<file path="src/rtl/pipe_stage_buf.sv">
// Flushable DEPTH-entry circular buffer between valid/ready pipeline stages; 1-cycle latency (0 when empty with PIPE_STAGE_BYPASS_EN).
// Backpressure: in_ready = not full and never looks at out_ready; flush drops everything, rst overrides all.
module pipe_stage_buf #(
    parameter int               WIDTH  = 32,
    parameter int               DEPTH  = 2,
    parameter logic [WIDTH-1:0] BUBBLE = WIDTH'(32'h0000_0013)
) (
    input  logic                       clk,
    input  logic                       rst,
    input  logic                       flush,
    input  logic                       in_valid,
    input  logic [WIDTH-1:0]           in_data,
    output logic                       in_ready,
    output logic                       out_valid,
    output logic [WIDTH-1:0]           out_data,
    input  logic                       out_ready,
    output logic [$clog2(DEPTH+1)-1:0] count
);

    localparam int PTR_W = (DEPTH > 1) ? $clog2(DEPTH) : 1;
    localparam int CNT_W = $clog2(DEPTH + 1);
    localparam logic [CNT_W-1:0] FULL = CNT_W'(DEPTH);
    localparam logic [PTR_W-1:0] LAST = PTR_W'(DEPTH - 1);

    logic [WIDTH-1:0] mem_q [DEPTH];
    logic [PTR_W-1:0] wr_ptr_q, wr_ptr_d;
    logic [PTR_W-1:0] rd_ptr_q, rd_ptr_d;
    logic [CNT_W-1:0] count_q, count_d;
    logic             empty, byp, push, pop, wr_en, rd_en;

    assign empty = (count_q == '0);

`ifdef PIPE_STAGE_BYPASS_EN
    assign byp = empty && in_valid && !flush;
`else
    assign byp = 1'b0;
`endif

    assign in_ready  = (count_q != FULL);
    assign out_valid = !empty || byp;
    assign count     = count_q;

    always_comb begin
        out_data = BUBBLE;
        if (byp) begin
            out_data = in_data;
        end else if (!empty) begin
            out_data = mem_q[rd_ptr_q];
        end
    end

    // A bypassed word consumed in the same cycle never touches storage.
    assign push  = in_valid && in_ready && !flush;
    assign pop   = out_valid && out_ready && !flush;
    assign wr_en = push && !(byp && out_ready);
    assign rd_en = pop && !byp;

    always_comb begin
        wr_ptr_d = wr_ptr_q;
        rd_ptr_d = rd_ptr_q;
        count_d  = count_q;
        if (flush) begin
            wr_ptr_d = '0;
            rd_ptr_d = '0;
            count_d  = '0;
        end else begin
            if (wr_en) begin
                wr_ptr_d = (wr_ptr_q == LAST) ? '0 : wr_ptr_q + 1'b1;
            end
            if (rd_en) begin
                rd_ptr_d = (rd_ptr_q == LAST) ? '0 : rd_ptr_q + 1'b1;
            end
            if (wr_en && !rd_en) begin
                count_d = count_q + 1'b1;
            end else if (rd_en && !wr_en) begin
                count_d = count_q - 1'b1;
            end
        end
    end

    always_ff @(posedge clk) begin
        if (rst) begin
            wr_ptr_q <= '0;
            rd_ptr_q <= '0;
            count_q  <= '0;
        end else begin
            wr_ptr_q <= wr_ptr_d;
            rd_ptr_q <= rd_ptr_d;
            count_q  <= count_d;
        end
    end

    // Payload storage is deliberately not reset; only pointers and count are.
    always_ff @(posedge clk) begin
        if (wr_en && !rst) begin
            mem_q[wr_ptr_q] <= in_data;
        end
    end

endmodule

</file>
<file path="config.mk">
export PLATFORM = asap7
export DESIGN_NAME = pipe_stage_buf
export DESIGN_NICKNAME = d
export VERILOG_FILES = /design/src/rtl/pipe_stage_buf.sv
export SDC_FILE = /design/constraint.sdc
export NUM_CORES = 1
export LEC_CHECK = 0
export BUFFER_PORTS_ARGS = -buffer_cell BUFx4_ASAP7_75t_R
export CAP_MARGIN = 10
export CORE_MARGIN = 1
export CORE_UTILIZATION = 50
export CORNER = TC
export DETAILED_ROUTE_END_ITERATION = 12
export MAX_ROUTING_LAYER = M5
export PLACE_DENSITY = 0.83
export SLEW_MARGIN = 20
export SYNTH_ARGS = -nofsm -noshare
export SYNTH_HDL_FRONTEND = slang
export SYNTH_SLANG_ARGS = --single-unit
</file>
<file path="constraint.sdc">
# times in ps, capacitances in fF
create_clock -name clk -period 250 [get_ports clk]
set_input_delay 25 -clock clk [delete_from_list [all_inputs] [get_ports clk]]
set_output_delay 25 -clock clk [all_outputs]
set_load 5 [all_outputs]
</file>
==> impl_metrics.env, run 1 <==
export IMPL_power_switching_uw=248
export IMPL_drive_gt1_frac=0.517
export IMPL_fmax_mhz=3490
export IMPL_worst_slack_ps=-36.2
export IMPL_postSynthAreaPerCell_um2=0.131
export IMPL_finClkSkew_ps=6.65
export IMPL_clk_pin_slew_ps=34
export IMPL_tightestPinTransition_ps=59.8
export IMPL_path_common_cell="BUFx6f"
export IMPL_dieArea_um2=135
export IMPL_htreeDepth=3
export IMPL_period_share=1.14
export IMPL_die_y_um=11.6
export IMPL_clk_latency_ps=65
export IMPL_dr_pass1_iters=4
export IMPL_grtUsageTotal=0.114
export IMPL_leakage_nw=66.6
export IMPL_via_per_inst=6.30
export IMPL_tns_ps=-1071
export IMPL_start_util=0.513
export IMPL_postRouteAntennaNets=0
export IMPL_worstPathRequired_ps=225
export IMPL_core_rowCount=35
export IMPL_p_sw_frac=0.276
export IMPL_arrival_ps=261
export IMPL_wl_um=973
export IMPL_ys_types=23
export IMPL_antenna_cells=0
export IMPL_finalNonFillerCells=563
export IMPL_drc=0
export IMPL_fin_nets=525
export IMPL_yosysTopAreaCell="DFFHQNx1"
export IMPL_hold_start="in_data[2]"
export IMPL_clockBufferDepth=2
export IMPL_seq_area_frac_synth=0.435
export IMPL_overflow=0
export IMPL_grt_max_degree=35
export IMPL_die_w_um=11.6
export IMPL_grt_pass1_vias=3380
export IMPL_power_internal_uw=650
export IMPL_drtIter0Drc=71
export IMPL_grt_pass1_wl_um=1550
export IMPL_ir_drop_v=0.00419
export IMPL_syn_to_final_growth_pct=34.7
export IMPL_reg2reg_from="count[0]"
export IMPL_cp_max_fo=8
export IMPL_ys_warnings_count=1
export IMPL_hold_viol_final=0
export IMPL_critPathMaxStageDelay_ps=67
export IMPL_end_kind="output port"
export IMPL_gp_congestion=0.542
export IMPL_violations="negative setup slack"
export IMPL_seqPwrFrac=0.521
export IMPL_status="finished with violations"
export IMPL_slew_headroom=0.813
export IMPL_layout_common_cells="BUFx2 (71), DFFHQNx1 (69), NAND2x1 (64), BUFx6f (43), BUFx4 (40)"
export IMPL_clkPwrFrac=0.224
export IMPL_num_vias=3548
export IMPL_syn_num_nets=390
export IMPL_ys_top_cells_by_area="DFFHQNx1 (43%), NAND2x1 (12%), OA211x2 (7.8%)"
export IMPL_period_minus_slack_ps=286
export IMPL_cts_sinks=69
export IMPL_final_common_cell="BUFx2"
export IMPL_numCtsBuffers=9
export IMPL_synth_top_area_frac=0.435
export IMPL_max_cap_violations=0
export IMPL_crit_chain="INVx3 -> BUFx6f -> NAND2x1 -> OA211x2 -> BUFx6f"
export IMPL_wire_per_inst_um=1.73
export IMPL_hpwlAfterDp_um=579
export IMPL_cts_root_buf="BUFx2"
export IMPL_io_buffers=72
export IMPL_dp_cells=480
export IMPL_cp_top_family="buffers and inverters"
export IMPL_crit_buf_inv=3
export IMPL_power_density_nw_per_um2=14400
export IMPL_syn_instance_count=353
export IMPL_combPwrFrac=0.254
export IMPL_core_area_um2=90.3
export IMPL_finalMaxSlewViolations=0
export IMPL_tritoncts="built"
export IMPL_cpMaxStageDelayCell="DFFHQNx1"
export IMPL_syn_area_um2=46.3
export IMPL_grt_setup_unrepaired="yes"
export IMPL_ios=73
export IMPL_ys_seq_elements=69
export IMPL_fillers=425
export IMPL_start_kind="flip-flop"
export IMPL_hold_class="input port to flip-flop"
export IMPL_worstSetupPathType="flip-flop to output port"
export IMPL_setup_viol=32
[final timing paths]
check                 endpoint  slack, ps  cells after the start
setup / recovery   out_data[7]        -36                      5
hold reg to reg   mem_q[0][17]         64                      2
setup reg to reg  mem_q[0][22]         13                      6
hold / removal     mem_q[1][2]          5                      3
[flip-flops by register name, summed over array words and instances, names as in the netlist, named ones only]
signal    count
wr_ptr_q      1
count         2
rd_ptr_q      1
mem_q        64
[timing repair]
| action | 4_1_cts | 5_1_grt |
|---|---|---|
| hold buffers | 33 | 26 |
| gates resized for setup | 83 | 0 |
| pin swaps | 29 | 0 |
| cloned | 6 | 0 |
| setup buffers | 3 | 0 |
| setup endpoints to repair | 33 | 33 |
| endpoints found under the hold margin | 60 | 26 |
[synthesized netlist by cell type]
cell,number
BUFx3,3
BUFx6f,8
NAND2x2,1
DFFHQNx1,69
OA21x2,34
AOI21x1,1
AO21x2,7
AO21x1,30
BUFx12f,4
BUFx2,12
INVx1,35
INVx2,1
AND2x2,8
AO211x2,1
NOR2x1,2
OA211x2,31
XOR2x2,1
AND4x1,1
AO221x1,1
NAND2x1,66
AND3x1,34
OR3x1,2
INVx6,1
[cell families after synthesis]
logic type      Yosys count  synth area share
simple gates            114             0.217
compound gates          105             0.236
xor+xnor                  1           0.00346
flops                    69             0.435
buf+inv                  64             0.109
[worst register-to-register path, stage delays in order (launching register included)]
cell,delay [ps]
DFFHQNx1,60
BUFx3,33
INVx6,12
OA211x2,33
BUFx3,37
AND3x1,32
AO21x1,17
[cell type report]
class	instances	area [µm²]	share of cell area
Inverter	37	1.74	0.0278
Multi-Input combinational cell	220	21.2	0.341
Tap cell	70	2.04	0.0327
Timing Repair Buffer	151	15.8	0.253
Clock buffer	14	1.28	0.0206
Sequential cell	69	20.1	0.323
Clock inverter	2	0.175	0.00280
[power groups by stage]
| stage | combinational [mW] | sequential [mW] | clock (mW) |
|---|---|---|---|
| after detailed placement | 0.201 | 0.482 | 0 |
| final | 0.229 | 0.469 | 0.202 |
| after CTS | 0.222 | 0.469 | 0.201 |
| after floorplan | 0.161 | 0.479 | 0 |
| after global placement | 0.198 | 0.482 | 0 |
| after global routing | 0.238 | 0.472 | 0.212 |
[layer usage]
layer  routed length [µm]  track usage  vias up
M2                    398        0.207     1864
M6                      0            -        0
M3                    443        0.164      207
M5                     30       0.0248        0
M1                      -            -     1445
M4                    100       0.0337       32
M7                      0            -        -
[through the flow]
step | power (mW) | instance area [µm²] | util | hold WS [ps] | setup slack [ps]
after CTS | 0.891 | 60.6 | 0.671 | 0.00586 | -35.9
after global placement | 0.680 | 53.8 | 0.596 | 60.7 | 19.2
final | 0.899 | 62.4 | 0.691 | 5.38 | -36.2
after global routing | 0.922 | 62.4 | 0.691 | 0.286 | -47.9
after floorplan | 0.640 | 46.3 | - | 35.8 | 24.3
after detailed placement | 0.683 | 53.8 | 0.596 | 60.8 | 16.5
No activity file was read; power rests on OpenSTA's default activity.
==> run 2, diff against run 1 <==
- clock period: 250 -> 270 ps (I/O delays scaled with it)
==> impl_metrics.env, run 2 (synthesized netlist as in run 1, its figures left out) <==
export IMPL_drtIter0Drc=82
export IMPL_route_m3_wl_um=440
export IMPL_start_util=0.513
export IMPL_slew_headroom=0.705
export IMPL_fillers=455
export IMPL_via_per_inst=6.35
export IMPL_power_uw=845
export IMPL_grt_max_degree=37
export IMPL_finalMaxSlewViolations=0
export IMPL_hpwlAfterDp_um=566
export IMPL_hold_class="input port to flip-flop"
export IMPL_num_vias=3469
export IMPL_dr_pass1_iters=3
export IMPL_layout_common_cells="DFFHQNx1 (68), NAND2x1 (65), BUFx2 (48), BUFx4 (40), BUFx6f (38)"
export IMPL_tritoncts="built"
export IMPL_grtUsageTotal=0.107
export IMPL_fin_util=0.683
export IMPL_top_layer_used="M5"
export IMPL_seqCellArea_um2=20.1
export IMPL_ir_drop_v=0.00421
export IMPL_finClkSkew_ps=5.32
export IMPL_place_ws_ps=25.8
export IMPL_fmax_mhz=3510
export IMPL_leakage_nw=67.1
export IMPL_start_kind="flip-flop"
export IMPL_arrival_ps=258
export IMPL_worst_slack_ps=-14.7
export IMPL_violations="negative setup slack"
export IMPL_core_area_um2=90.3
export IMPL_gp_congestion=0.537
export IMPL_power_internal_uw=619
export IMPL_cts_sinks=69
export IMPL_setup_viol=32
export IMPL_antenna_cells=0
export IMPL_wl_m2_um=376
export IMPL_period_share=1.05
export IMPL_detailed_place_area_um2=53.7
export IMPL_largest_register="mem_q"
export IMPL_grt_pass1_vias=3338
export IMPL_seqPwrFrac=0.513
export IMPL_combPwrFrac=0.245
export IMPL_worstPathRequired_ps=243
export IMPL_clk_latency_ps=62
export IMPL_clk_pin_slew_ps=33
export IMPL_cp_max_fo=8
export IMPL_numCtsBuffers=9
export IMPL_tightestPinTransition_ps=94.3
export IMPL_hold_ws_ps=4.71
export IMPL_final_common_cell="DFFHQNx1"
export IMPL_overflow=0
export IMPL_io_buffers=72
export IMPL_dieArea_um2=135
export IMPL_wire_per_inst_um=1.69
export IMPL_end_kind="output port"
export IMPL_max_cap_violations=0
export IMPL_largest_reg_flops=64
export IMPL_drive_gt1_frac=0.500
export IMPL_status="finished with violations"
export IMPL_ios=73
export IMPL_worstSetupPathType="flip-flop to output port"
export IMPL_core_rowCount=35
export IMPL_cts_root_buf="BUFx2"
export IMPL_fin_area_um2=61.7
export IMPL_power_density_nw_per_um2=13700
export IMPL_die_y_um=11.6
export IMPL_grt_setup_unrepaired="yes"
export IMPL_multiInputGateArea_um2=21.2
export IMPL_htreeDepth=3
export IMPL_clkPwrFrac=0.242
export IMPL_power_switching_uw=225
export IMPL_drc=0
export IMPL_clockBufferDepth=2
export IMPL_wl_um=922
export IMPL_fin_nets=509
export IMPL_grt_pass1_wl_um=1460
export IMPL_syn_to_final_growth_pct=33.2
export IMPL_postRouteAntennaNets=0
export IMPL_hold_viol_final=0
export IMPL_route_m4_wl_um=73
export IMPL_p_sw_frac=0.267
export IMPL_period_minus_slack_ps=285
export IMPL_die_w_um=11.6
[run 2: worst max-delay path, stage by stage (launching register included)]
cell and delay (ps):
DFFHQNx1 65, INVx3 19, BUFx6f 22, BUFx12f 19, NAND2x1 9, OA211x2 37, BUFx6f 21
[run 2: power by group through the flow]
stage	sequential [mW]	clock, mW	combinational, mW
4_1_cts	0.433	0.206	0.198
2_1_floorplan	0.443	0	0.149
6_report	0.433	0.205	0.207
5_1_grt	0.436	0.217	0.216
3_3_place_gp	0.446	0	0.183
3_5_place_dp	0.447	0	0.185
[run 2: final cells by class]
| class | instances | area share |
|---|---|---|
| Clock inverter | 2 | 0.00236 |
| Sequential cell | 69 | 0.327 |
| Clock buffer | 13 | 0.0241 |
| Tap cell | 70 | 0.0331 |
| Timing Repair Buffer | 135 | 0.242 |
| Multi-Input combinational cell | 220 | 0.344 |
| Inverter | 37 | 0.0286 |
[run 2: final timing paths]
check	startpoint	to	slack, ps	cells past startpoint
setup / recovery	flip-flop	out_data[21]	-15	6
hold / removal	out_ready	flip-flop	5	3
setup reg to reg	count[1]	mem_q[1][17]	2	8
hold reg to reg	mem_q[0][17]	mem_q[0][17]	64	2
[run 2: repair_timing]
action / in CTS / in global routing
resized for setup: 26 / 55
endpoints found under the setup margin: 33 / 32
setup buffers: 5 / 5
endpoints found under the hold margin: 53 / 6
pin swaps: 1 / 19
hold buffers: 32 / 6
cloned: 0 / 4
[run 2: metrics by stage]
step | cells | TNS, ps
final | 546 | -384
after global routing | 546 | -724
after CTS | 531 | -359
after global placement | 479 | 0
after detailed placement | 479 | 0
after floorplan | 353 | 0
[run 2: layer usage]
metal / up-vias / track usage
M1: 1412 / -
M2: 1823 / 0.194
M3: 195 / 0.154
M4: 39 / 0.0251
M5: 0 / 0.0285
M6: 0 / -
M7: - / -
